File: src/rtl/adat_i2s_pkg.sv
// Shared types and constants for the ADAT-to-I2S frame path.
package adat_i2s_pkg;

   localparam int CIRC_BUF_BITS_DEFAULT = 3;
   localparam int FRAME_BITS            = 256;

   typedef enum logic [1:0] {
      StIdle,
      StPriming,
      StRunning,
      StRecover
   } sched_state_e;

endpackage

File: src/rtl/holdoff_timer.sv
// Loadable down-counter; done is high while the count sits at zero.
module holdoff_timer #(
   parameter int WIDTH = 11
) (
   input  logic             clk,
   input  logic             srst,
   input  logic             load,
   input  logic [WIDTH-1:0] load_value,
   output logic             done
);

   logic [WIDTH-1:0] count_reg;

   always_ff @(posedge clk) begin
      if (srst) begin
         count_reg <= '0;
      end else if (load) begin
         count_reg <= load_value;
      end else if (count_reg != '0) begin
         count_reg <= count_reg - 1'b1;
      end
   end

   assign done = (count_reg == '0);

endmodule

File: src/rtl/i2s_frame_scheduler.sv
// Write-side slot tracking and transmitter enable for the circular I2S frame buffer.
module i2s_frame_scheduler
   import adat_i2s_pkg::*;
#(
   parameter int CIRC_BUF_BITS  = CIRC_BUF_BITS_DEFAULT,
   parameter int LOCK_FRAMES    = 4,
   parameter int HOLDOFF_CYCLES = 2048
) (
   input  logic                     clk_x4_i,
   input  logic                     rst_i,
   input  logic                     adat_locked_i,
   input  logic                     frame_done_i,
   input  logic                     frame_error_i,
   input  logic [CIRC_BUF_BITS-1:0] rd_frame_i,
   output logic [CIRC_BUF_BITS-1:0] wr_frame_o,
   output logic [CIRC_BUF_BITS-1:0] last_good_frame_idx_o,
   output logic                     resync_req_o,
   output logic [CIRC_BUF_BITS-1:0] fill_level_o,
   output logic [7:0]               slip_count_o
);

   localparam int                     HOLD_W    = $clog2(HOLDOFF_CYCLES);
   localparam logic [HOLD_W-1:0]      HOLD_LOAD = HOLD_W'(HOLDOFF_CYCLES - 1);
   localparam logic [7:0]             LOCK_MAX  = 8'(LOCK_FRAMES);
   localparam logic [CIRC_BUF_BITS-1:0] SLOT_ONE = CIRC_BUF_BITS'(1);

   sched_state_e             state_reg, state_next;
   logic [CIRC_BUF_BITS-1:0] wr_reg, wr_next;
   logic [CIRC_BUF_BITS-1:0] lgf_reg, lgf_next;
   logic [7:0]               good_reg, good_next;
   logic [7:0]               slip_reg, slip_next;
   logic                     resync_reg;
   logic [CIRC_BUF_BITS-1:0] wr_inc;
   logic                     good_done;
   logic                     overrun;
   logic                     timer_load;
   logic                     timer_done;

   assign wr_inc    = wr_reg + SLOT_ONE;
   assign good_done = adat_locked_i && frame_done_i && !frame_error_i;
   assign overrun   = good_done && (wr_inc == rd_frame_i);

   // Slot accounting is state independent; a bad frame keeps the writer on the same slot.
   always_comb begin
      wr_next   = wr_reg;
      lgf_next  = lgf_reg;
      good_next = good_reg;
      if (!adat_locked_i || frame_error_i) begin
         good_next = '0;
      end else if (frame_done_i) begin
         lgf_next = wr_reg;
         wr_next  = wr_inc;
         if (good_reg < LOCK_MAX) begin
            good_next = good_reg + 8'd1;
         end
      end
   end

   always_comb begin
      state_next = state_reg;
      case (state_reg)
         StIdle: begin
            if (adat_locked_i) state_next = StPriming;
         end
         StPriming: begin
            if (!adat_locked_i)              state_next = StIdle;
            else if (good_next >= LOCK_MAX)  state_next = StRunning;
         end
         StRunning: begin
            if (!adat_locked_i || frame_error_i || overrun) state_next = StRecover;
         end
         StRecover: begin
            if (timer_done) state_next = StIdle;
         end
         default: state_next = StIdle;
      endcase
   end

   assign timer_load = (state_next == StRecover) && (state_reg != StRecover);

   always_comb begin
      slip_next = slip_reg;
      if (timer_load && slip_reg != 8'hFF) begin
         slip_next = slip_reg + 8'd1;
      end
   end

   always_ff @(posedge clk_x4_i) begin
      if (rst_i) begin
         state_reg  <= StIdle;
         wr_reg     <= '0;
         lgf_reg    <= '0;
         good_reg   <= '0;
         slip_reg   <= '0;
         resync_reg <= 1'b0;
      end else begin
         state_reg  <= state_next;
         wr_reg     <= wr_next;
         lgf_reg    <= lgf_next;
         good_reg   <= good_next;
         slip_reg   <= slip_next;
         resync_reg <= (state_next == StRunning);
      end
   end

   holdoff_timer #(
      .WIDTH(HOLD_W)
   ) u_holdoff (
      .clk       (clk_x4_i),
      .srst      (rst_i),
      .load      (timer_load),
      .load_value(HOLD_LOAD),
      .done      (timer_done)
   );

   assign wr_frame_o            = wr_reg;
   assign last_good_frame_idx_o = lgf_reg;
   assign resync_req_o          = resync_reg;
   assign slip_count_o          = slip_reg;
   assign fill_level_o          = wr_reg - rd_frame_i;

endmodule

File: config.mk
export PLATFORM = ihp-sg13g2
export DESIGN_NAME = i2s_frame_scheduler
export DESIGN_NICKNAME = d
export VERILOG_FILES = /design/src/rtl/adat_i2s_pkg.sv /design/src/rtl/holdoff_timer.sv /design/src/rtl/i2s_frame_scheduler.sv
export SDC_FILE = /design/constraint.sdc
export NUM_CORES = 1
export LEC_CHECK = 0
export BUFFER_PORTS_ARGS = -buffer_cell sg13g2_buf_1
export CORE_MARGIN = 24
export CORE_UTILIZATION = 40
export DETAILED_ROUTE_END_ITERATION = 10
export PLACE_DENSITY = 0.7
export SLEW_MARGIN = 10
export SYNTH_ARGS = -nofsm -noshare
export SYNTH_HDL_FRONTEND = slang
export SYNTH_HIERARCHICAL = 1
export SYNTH_SLANG_ARGS = --single-unit
export TNS_END_PERCENT = 5
File: constraint.sdc
create_clock -name clk_x4_i -period 1.3 [get_ports clk_x4_i]
set_input_delay 0.13 -clock clk_x4_i [delete_from_list [all_inputs] [get_ports clk_x4_i]]
set_output_delay 0.13 -clock clk_x4_i [all_outputs]
set_load 0.01 [all_outputs]
Word level (Yosys, flattened, before mapping)

Index checks and enable logic that the tools add are counted.

Memories kept: 0
Memory bits (writable): 0
Register bits after elaboration: 36
Output and inout bits: 18
Memory bits (read-only): 0
Word-level logic and storage cells: 48
Bits in latches: 0

Reduce and logical (&&, ||, !) cells: 14
Multipliers: 0
Bitwise logic cells: 1
Shift-type cells: 0
Div/mod/pow operators: 0
Order comparisons: 2
Muxes and demuxes: 11
$add $sub $neg: 5
Equality and inequality tests: 8

Operator list:

| kind                                                               | count |
|---|---|
| two-way mux 8 bit                                                  | 3 |
| two-way mux 11 bit                                                 | 2 |
| adder 8 x 1 -> 8 bit (second input constant)                       | 2 |
| logical NOT 11 bit                                                 | 1 |
| nonzero test 11 bit                                                | 1 |
| subtractor 11 x 1 -> 11 bit (second input constant)                | 1 |
| two-way mux 2 bit                                                  | 5 |
| == test 2 bit (second input constant)                              | 4 |
| greater-or-equal comparator 8 x 3 -> 1 bit (second input constant) | 1 |
| < comparator 8 x 3 -> 1 bit (second input constant)                | 1 |
| inequality test 8 bit (second input constant)                      | 1 |
| one-hot mux 2 bit (4 select lines)                                 | 1 |
| logical AND 1 bit                                                  | 5 |
| adder 3 x 1 -> 3 bit (second input constant)                       | 1 |
| == test 3 bit                                                      | 1 |
| subtractor 3 bit                                                   | 1 |
| == test 2 x 1 -> 1 bit (second input constant)                     | 1 |
| logical NOT 1 bit                                                  | 2 |
| logical NOT 2 bit                                                  | 1 |
| logical OR 1 bit                                                   | 2 |
| inequality test 2 bit (second input constant)                      | 1 |
| AND reduction 2 bit                                                | 1 |
| nonzero test 2 bit                                                 | 1 |
| NOT 1 bit                                                          | 1 |

Logic depth before layout (Yosys ltp)

Gate-level depths: netlist of the first run.

Depth in word-level cells: 11
Mapped depth: 9

Modules after synthesis

Netlist of the first run, hierarchy kept.

By module, submodules not included:

| module              | cells an instance | instances | area each (um^2) |
|---|---|---|---|
| i2s_frame_scheduler | 150               | 1         | 2478.5 |
| holdoff_timer       | 72                | 1         | 1166.6 |

Worst setup path after synthesis of the first run

OpenSTA, ideal clock, no wires.

Path type: register to register
Start point: register wr_reg[1], in the netlist wr_frame_o[1]
End point: register u_holdoff.count_reg[5]
Clock period less this slack: 1393 ps
Cell stages (with the launch flop): 10
Required time: 1173 ps
Arrival: 1265 ps
Buffers on the path: 2
Slack: -93 ps
Cells stage by stage: dfrbpq_1 > xnor2_1 > mux2_1 > nand3_1 > buf_4 > a21oi_2 > buf_2 > nor2_1 > nand2_1 > o21ai_1

Cells in the longest elaborated chain, start to end: 9

Ends and longest elaborated chain:

| what                                                     | RTL line                  | source |
|---|---|---|
| from (decl)                                              | i2s_frame_scheduler.sv:28 | `logic [CIRC_BUF_BITS-1:0] wr_reg, wr_next;` |
| from (signal assigned)                                   | i2s_frame_scheduler.sv:98 | `wr_reg <= wr_next;` |
| adder 3 x 1 -> 3 bit (*)                                 | i2s_frame_scheduler.sv:39 | `assign wr_inc = wr_reg + SLOT_ONE;` |
| == test 3 bit (*)                                        | i2s_frame_scheduler.sv:41 | `assign overrun = good_done && (wr_inc == rd_frame_i);` |
| logical AND 1 bit (*)                                    | i2s_frame_scheduler.sv:41 |  |
| logical OR 1 bit (*)                                     | i2s_frame_scheduler.sv:70 | `if (!adat_locked_i \|\| frame_error_i \|\| overrun) state_next = StRecover;` |
| two-way mux 2 bit (*)                                    | i2s_frame_scheduler.sv:70 |  |
| one-hot mux 2 bit (4 select lines) (*)                   | i2s_frame_scheduler.sv:61 | `case (state_reg)` |
| == test 2 bit (*)                                        | i2s_frame_scheduler.sv:79 | `assign timer_load = (state_next == StRecover) && (state_reg != StRecover);` |
| logical AND 1 bit (*)                                    | i2s_frame_scheduler.sv:79 |  |
| net timer_load                                           | i2s_frame_scheduler.sv:36 | `logic timer_load;` |
| two-way mux 11 bit or nonzero test 2 bit (tied branches) | n/a                       |  |
| to (signal assigned)                                     | holdoff_timer.sv:18       | `count_reg <= load_value;` |
| to (signal assigned)                                     | holdoff_timer.sv:20       | `count_reg <= count_reg - 1'b1;` |
| to (decl)                                                | holdoff_timer.sv:12       | `logic [WIDTH-1:0] count_reg;` |

The timed path passes the listed nets; every way through them passes the cells marked *.
A chain may end at the register's enable or synchronous reset.

Worst setup path in the final report of the first run

Start point: register wr_reg[1], in the netlist wr_frame_o[1]
End point: register slip_reg[0], in the netlist slip_count_o[0]

Cells in the longest elaborated chain, start to end: 9

Ends and longest elaborated chain:

| what                               | RTL line                   | source |
|---|---|---|
| adder 3 x 1 -> 3 bit               | i2s_frame_scheduler.sv:39  |  |
| == test 3 bit                      | i2s_frame_scheduler.sv:41  |  |
| logical AND 1 bit                  | i2s_frame_scheduler.sv:41  |  |
| logical OR 1 bit                   | i2s_frame_scheduler.sv:70  |  |
| two-way mux 2 bit                  | i2s_frame_scheduler.sv:70  |  |
| one-hot mux 2 bit (4 select lines) | i2s_frame_scheduler.sv:61  |  |
| == test 2 bit                      | i2s_frame_scheduler.sv:79  |  |
| logical AND 1 bit                  | i2s_frame_scheduler.sv:79  |  |
| logical AND 1 bit                  | i2s_frame_scheduler.sv:83  | `if (timer_load && slip_reg != 8'hFF) begin` |
| to (signal assigned)               | i2s_frame_scheduler.sv:101 | `slip_reg <= slip_next;` |
| to (decl)                          | i2s_frame_scheduler.sv:31  | `logic [7:0] slip_reg, slip_next;` |

No other way between the ends.

==> results of run 1 <==
cells in the mapped netlist (2+ instances only):
master,n,area [um2]
nor4_2,2,43.55
nor3_1,7,63.50
nand3b_1,6,76.20
nand3_1,18,163.3
a22oi_1,2,21.70
buf_1,6,43.55
or4_1,2,29.03
dfrbpq_1,36,1764
xnor2_1,8,116.1
a21oi_2,3,43.55
a21oi_1,14,127.0
nand2b_1,4,36.29
nor2_1,22,159.7
nor2b_1,14,127.0
o21ai_1,13,117.9
and2_1,9,81.65
nor4_1,2,21.77
or2_1,2,18.14
nand2_1,14,101.6
tiehi,2,14.52
inv_1,6,32.66
nand4_1,5,54.43
mux2_1,7,127.0
xor2_1,7,101.6
buf_4,2,29.03
and3_1,4,50.80
critical path, delay by kind of cell, from the launching register on:
kind	cells	cell delay [ns]
AOI/OAI and AO/OA	1	0.13
xor gates and xnor gates	1	0.13
buffers and inverters	1	0.18
DFF	1	0.20
muxes	2	0.36
and+or+nand+nor	1	0.12
path summary, 6_finish.rpt:
path | endpoint | depth (start not counted) | slack (ns)
setup / recovery | slip_count_o[0] | 6 | 0.06
hold / removal | u_holdoff/count_reg[1] | 2 | 0.08
setup reg to reg | slip_count_o[0] | 6 | 0.06
hold reg to reg | good_reg[5] | 1 | 0.27
report_power, final:
group	total (mW)	internal, mW	switching (mW)
clock	0.564	0.289	0.275
combinational	0.467	0.219	0.247
sequential	1.73	1.65	0.0815
total	2.76	2.16	0.604
cell type report:
class                      count  area [um2]  area share (%)
clock buffer                  12       152.4           3.487
clock inverter                 4       21.77          0.4981
inverter                       6       32.66          0.7472
multi-input combinational    168        1736           39.73
sequential                    36        1765           40.39
tie                           47       341.1           7.804
timing repair buffer          42       321.1           7.347
logic make-up after synthesis:
kind of cell | count (synthesis)
simple gates | 113
flops | 36
compound gates | 33
buf+inv | 16
xor+xnor | 15
mux | 7
other cells | 2
what timing repair did:
action	4_1_cts	5_1_grt
setup endpoints to repair	0	6
setup buffers	0	0
gates resized for setup	0	3
per-layer routing:
metal	GRT usage, %	routed length (um)	vias to the layer above	share of wire, %
Metal1	-	-	929	-
Metal2	9.991	2941	639	51
Metal3	7.120	2757	8	48
Metal4	0	55	0	0.96
Metal5	0	0	-	0
==> results.toml, run 1 <==
[layout]
design_area_um2 = 4371
fin_util_pct = 50.69
fillers = 527
finalNetCount = 318
drive_gt1_share_pct = 6.984
num_antenna_cells = 0
final_common_cell = "tiehi"
areaGrowthSynthToFinish_pct = 19.91
final_cells = 315
largest_reg_flops = 11
layout_common_cells = "47 x tiehi, 42 x buf_1, 35 x dfrbpq_1"

[floorplanning]
io_pins = 26
tap_cells = 0
row_count = 24
core_um2 = 8622
initial_core_util_pct = 42.28
die_x_um = 143.5
die_h_um = 143.5
die_area_um2 = 20580

[sta]
drv_fanout = 0
min_period_over_period_pct = 95.16
tightest_slew_ns = 0.2890
hold-worst-slack_ns = 0.07633
setup_violations = 0
rsz0062_at_grt = "yes"
hold_viol_final = 0
slew_headroom_pct = 88.47
finalCriticalPeriod_ns = 1.237
fin_setup_tns_ns = 0
fin_ws_ns = 0.06290
max_freq_mhz = 808.3
worst_clock_skew_ns = 0.005570
maxSlewViolCount = 0

[worst_setup_path]
crit_chain = "xnor2_1 -> mux2_1 -> nand3_1 -> buf_1 -> a21oi_1 -> mux2_1"
critPathLaunch = "wr_frame_o[1]"
cp.required_ns = 1.41
cp_max_fo = 7
slowest_stage = "dfrbpq_2"
crit_type = "reg2reg"
cpMostUsedCell = "mux2_1"
slowest_delay_ns = 0.20
cp-start-kind = "flip-flop"
r2r_start = "wr_frame_o[1]"
crit_path_end_kind = "flip-flop"
arrival_ns = 1.34

[clocking]
root_buffer = "buf_4"
cts-htree-levels = 3
clk_latency_ns = 0.23
cts_made_buffers = 9
cts_hold_buf = 0
clock_sinks = 36
cts_tree = "done"
clockBufferDepth = 2
path_clk_slew_ns = 0.05

[flow_run]
max-cap-violations = 0

[synthesis]
netlist_instances = 222
yosysWarnings = 4
synth_comb_area_leader = "simple AND/OR/NAND/NOR gates"
synth.area.mux_share_pct = 3.484
synth.distinct_cells = 31
yosysSeqAreaShare_pct = 48.38
synth_ff_type = "dfrbpq_1"
synthSimpleGateAreaFrac_pct = 29.07
synth_area_per_cell_um2 = 16.42
synth_compound_gate_area_share_pct = 8.908
synthXorXnorAreaFrac_pct = 5.973
netlist_area_um2 = 3645
ys_ff_latch = 36

[route]
remaining_drc_errors = 0
dr.pass1.iters = 4
drtIter0Drc = 72
viasPerCell = 5.003
routed_wl_um = 5754
wl_per_cell_um = 18.27
vias = 1576
ant_nets = 0

[global_routing]
grt.total_usage_pct = 4.199
grt_max_degree = 9
antenna_found_initial = 0
grt_pass1_wl_um = 9475
grt_pass1_vias = 1662
grt_overflow = 0

[placement]
place_congestion = 0.4785
port_buffers = 25
pre_cts_slack_ns = 0.05682
dp_hpwl_um = 4523
dpl_cell_area_um2 = 4182
numPlacedInstances = 299

[power_and_ir_drop]
leakagePower_nw = 276.5
ir_drop_mv = 3.713
power.total_mw = 2.760
pwr_density_cell_nw_per_um2 = 631.4

[min_path]
min_path_type = "in2reg"
hold_start = "rst_i"

[outcome]
status = "complete, no violations"
(Power assumes the default switching activity.)
==> inputs of run 2 (changes only) <==
--- a/config.mk
+++ b/config.mk
@@ -10,6 +10,7 @@
 export CORE_UTILIZATION = 40
 export DETAILED_ROUTE_END_ITERATION = 10
 export PLACE_DENSITY = 0.7
+export SETUP_SLACK_MARGIN = 0.15
 export SLEW_MARGIN = 10
 export SYNTH_ARGS = -nofsm -noshare
 export SYNTH_HDL_FRONTEND = slang
==> run 2 against run 1 <==
Against the previous run: hold slack better by 0.043 ns; combinational power rose by 4%; via count increased by 5.5%; register-to-register slack improved by 0.05 ns; largest power group unchanged.
==> results.toml, run 2 (synthesis gave the netlist of run 1 again) <==
[power_and_ir_drop]
pwr_density_cell_nw_per_um2 = 609.7
leakagePower_nw = 268.8
power.total_mw = 2.733
ir_drop_mv = 6.375

[clocking]
cts_tree = "done"
cts_hold_buf = 0
cts-htree-levels = 3
clk_latency_ns = 0.23
clock_sinks = 36
cts_made_buffers = 9
path_clk_slew_ns = 0.04
root_buffer = "buf_4"
clockBufferDepth = 2

[floorplanning]
die_h_um = 143.5
tap_cells = 0
row_count = 24
io_pins = 26
core_um2 = 8622
initial_core_util_pct = 42.28
die_x_um = 143.5
die_area_um2 = 20580

[placement]
place_congestion = 0.5308
numPlacedInstances = 298
dpl_cell_area_um2 = 4193
dp_hpwl_um = 4517
pre_cts_slack_ns = 0.04174
port_buffers = 25

[layout]
largest_reg_flops = 11
design_area_um2 = 4483
areaGrowthSynthToFinish_pct = 23.00
drive_gt1_share_pct = 9.598
layout_common_cells = "47 x tiehi, 47 x buf_1, 33 x dfrbpq_1"
finalNetCount = 329
final_cells = 323
num_antenna_cells = 0

[min_path]
min_path_type = "in2reg"

[route]
drtIter0Drc = 68
ant_nets = 0
vias = 1663
dr.pass1.iters = 4
wl_per_cell_um = 18.92
routed_wl_um = 6112
remaining_drc_errors = 0
viasPerCell = 5.149

[worst_setup_path]
crit_type = "reg2reg"
cp.required_ns = 1.39
crit_chain = "xnor2_1 -> mux2_1 -> nand3_1 -> a21oi_2 -> buf_8 -> nand2_1 -> o21ai_1"
cpLargestDelayFamily = "compound AO/OA/AOI/OAI gates"
crit_path_end_kind = "flip-flop"
slowest_delay_ns = 0.20
arrival_ns = 1.28
cp-start-kind = "flip-flop"
cp_max_fo = 8
slowest_stage = "dfrbpq_2"
critPathBufInv = 1

[sta]
setup_violations = 0
finalCriticalPeriod_ns = 1.190
hold_viol_final = 0
fin_setup_tns_ns = 0
max_freq_mhz = 840.5
rsz0062_at_grt = "yes"
drv_fanout = 0
min_period_over_period_pct = 91.53
fin_ws_ns = 0.1102
worst_clock_skew_ns = 0.005810
slew_headroom_pct = 87.94
maxSlewViolCount = 0
tightest_slew_ns = 0.3024

[global_routing]
grt.total_usage_pct = 4.453
antenna_found_initial = 0
grt_max_degree = 9
grt_pass1_vias = 1738
grt_overflow = 0
grt_pass1_wl_um = 10110

[outcome]
status = "complete, no violations"

[flow_run]
max-cap-violations = 0
run 2: cell count changes in the layout (fill, tap and decap cells not counted), sizes merged:
| cell | previous run | this run |
|---|---|---|
| buf | 54 | 62 |
run 2: power breakdown:
group	switching (mW)	internal [mW]	total (mW)
Sequential	0.0802	1.65	1.73
Combinational	0.255	0.229	0.484
Clock	0.257	0.262	0.520
Total	0.592	2.14	2.73
run 2: what timing repair did:
item | in CTS | in global routing
resized for setup | 6 | 2
pin swaps | 5 | 4
setup buffers | 11 | 1
setup endpoints to repair | 19 | 23
gates cloned | 0 | 0
run 2: worst paths after layout:
| kind | start | end | slack (ns) | cells after the start |
|---|---|---|---|---|
| worst min register to register | good_reg[3] | good_reg[3] | 0.27 | 1 |
| worst max-delay path | wr_frame_o[1] | u_holdoff/count_reg[2] | 0.11 | 7 |
| worst max register to register | wr_frame_o[1] | u_holdoff/count_reg[2] | 0.11 | 7 |
| worst min-delay path | rst_i | u_holdoff/count_reg[10] | 0.12 | 2 |
run 2: through the flow:
step           hold slack, ns  util, %
2_1_floorplan          0.2541        -
3_3_place_gp           0.2646    48.63
3_5_place_dp           0.2656    48.63
4_1_cts                0.1049    51.83
5_1_grt                0.1122    52.00
6_report               0.1196    52.00
run 2: area by class of cell:
cell class,instances,area (um2)
clock buffers,9,130.6
clock inverters,4,21.77
fillers,527,4139
inverters,6,32.66
multi-input cells,168,1758
flip-flops and latches,36,1769
tie cells,47,341.1
repair buffers,53,430.0
run 2: metal layers:
metal / share of wire (%) / global-route usage, % / vias to the layer above / wire length (um)
Metal1: - / - / 947 / -
Metal2: 54 / 11.07 / 702 / 3285
Metal3: 45 / 7.190 / 14 / 2753
Metal4: 1.2 / 0 / 0 / 73
Metal5: 0 / 0 / - / 0
==> inputs of run 3 (changes only) <==
==> constraint.sdc (replaced) <==
create_clock -name clk_x4_i -period 1 [get_ports clk_x4_i]
set_input_delay 0.1 -clock clk_x4_i [delete_from_list [all_inputs] [get_ports clk_x4_i]]
set_output_delay 0.1 -clock clk_x4_i [all_outputs]
set_load 0.01 [all_outputs]
==> run 3 against run 2 <==
Against the previous run: the flow now finishes with violations (setup timing); largest power group unchanged; via count rose by 4.0%; die area is the same; final area rose by 3.6%; cell count up 5.6%; combinational power grew 45%; sequential share of layout area shrank 1.4 points.
==> results.toml, run 3 (synthesis gave the netlist of run 1 again) <==
[sta]
fin_setup_tns_ns = -3.106
rsz0062_at_grt = "yes"
tightest_slew_ns = 0.1785
fin_ws_ns = -0.1929
slew_headroom_pct = 92.88
finalCriticalPeriod_ns = 1.193
maxSlewViolCount = 0
hold-worst-slack_ns = 0.1287
max_freq_mhz = 838.3
drv_fanout = 0
min_period_over_period_pct = 119.3
hold_viol_final = 0
setup_violations = 20
worst_clock_skew_ns = 0.007568

[route]
remaining_drc_errors = 0
viasPerCell = 5.073
routed-wl-metal4_um = 95
routed_wl_um = 6282
drtIter0Drc = 91
dr_wl_metal3_um = 2963
vias = 1730
wl_metal2_um = 3223
ant_nets = 0
wl_per_cell_um = 18.42
dr.pass1.iters = 4

[clocking]
clockBufferDepth = 2
cts-htree-levels = 3
cts_made_buffers = 9
clk_latency_ns = 0.22
clock_sinks = 36
cts_hold_buf = 0
root_buffer = "buf_4"
cts_tree = "done"
path_clk_slew_ns = 0.04

[power_and_ir_drop]
leakagePower_nw = 263.0
ir_drop_mv = 9.246
pwr_density_cell_nw_per_um2 = 785.3
power.total_mw = 3.648

[layout]
drive_gt1_share_pct = 11.14
multi_input_area_um2 = 1769
num_antenna_cells = 0
design_area_um2 = 4645
largest_reg_flops = 11
fillers = 509
fin_util_pct = 53.87
finalNetCount = 344
layout.area.seq_um2 = 1769
final_common_cell = "buf_1"
layout_common_cells = "59 x buf_1, 47 x tiehi, 33 x dfrbpq_1"
areaGrowthSynthToFinish_pct = 27.43

[worst_setup_path]
cp-start-kind = "flip-flop"
crit_path_end_kind = "flip-flop"
cp.required_ns = 1.09
cp_max_fo = 8
arrival_ns = 1.28
crit_type = "reg2reg"

[placement]
dp_hpwl_um = 4936
place_congestion = 0.5132
port_buffers = 25
dpl_cell_area_um2 = 4405

[floorplanning]
die_area_um2 = 20580
initial_core_util_pct = 42.28
io_pins = 26
core_um2 = 8622
row_count = 24
tap_cells = 0
die_x_um = 143.5
die_h_um = 143.5

[global_routing]
grt_max_degree = 9
grt_overflow = 0
grt.total_usage_pct = 4.528
grt_pass1_vias = 1823
antenna_found_initial = 0
grt_pass1_wl_um = 10250

[outcome]
violations = "setup timing"
status = "finished, violations left"

[flow_run]
max-cap-violations = 0

[min_path]
min_path_type = "in2reg"
## run 3: final cells by class
cell class                      instances  area share (%)
Tie cell                               47           7.344
Inverter                                6          0.7031
Sequential cell                        36           38.09
Timing Repair Buffer                   68           12.03
Clock inverter                          4          0.4688
Clock buffer                           12           3.281
Multi-Input combinational cell        168           38.09
## run 3: per-layer routing
metal	vias to the layer above	track usage, %	part of all wire, %
Metal5	-	0	0
Metal4	0	0	1.5
Metal3	18	7.366	47
Metal2	732	11.18	51
Metal1	980	-	-
## run 3: through the flow
| stage | instances | setup WS, ns |
|---|---|---|
| after global placement | 322 | -0.1881 |
| final | 341 | -0.1929 |
| after detailed placement | 322 | -0.2113 |
| after global routing | 341 | -0.3004 |
| after CTS | 340 | -0.1979 |
| after floorplan | 267 | -0.2171 |
## run 3: report_power, final
| part | switching [mW] | internal [mW] |
|---|---|---|
| sequential | 0.0810 | 2.14 |
| combinational | 0.374 | 0.328 |
| clock | 0.347 | 0.375 |
## run 3: final timing paths
kind | start | endpoint | slack (ns) | depth (start not counted)
worst max-delay path | wr_frame_o[1] | u_holdoff/count_reg[6] | -0.19 | 7
worst min register to register | good_reg[6] | good_reg[6] | 0.27 | 1
worst max register to register | wr_frame_o[1] | u_holdoff/count_reg[6] | -0.19 | 7
worst min-delay path | frame_error_i | state_reg[0] | 0.13 | 3
## run 3: critical path: stages (launching register included)
cell and delay, ns:
dfrbpq_2 0.20, xnor2_1 0.11, mux2_1 0.16, nand3_1 0.15
a21oi_2 0.17, buf_8 0.12, nand3b_1 0.08, o21ai_1 0.05
## run 3: repair_timing
item	CTS	global route
gates resized for setup	9	2
endpoints found under the hold margin	0	0
pin swaps	17	8
endpoints found under the setup margin	28	28
setup buffers	2	1
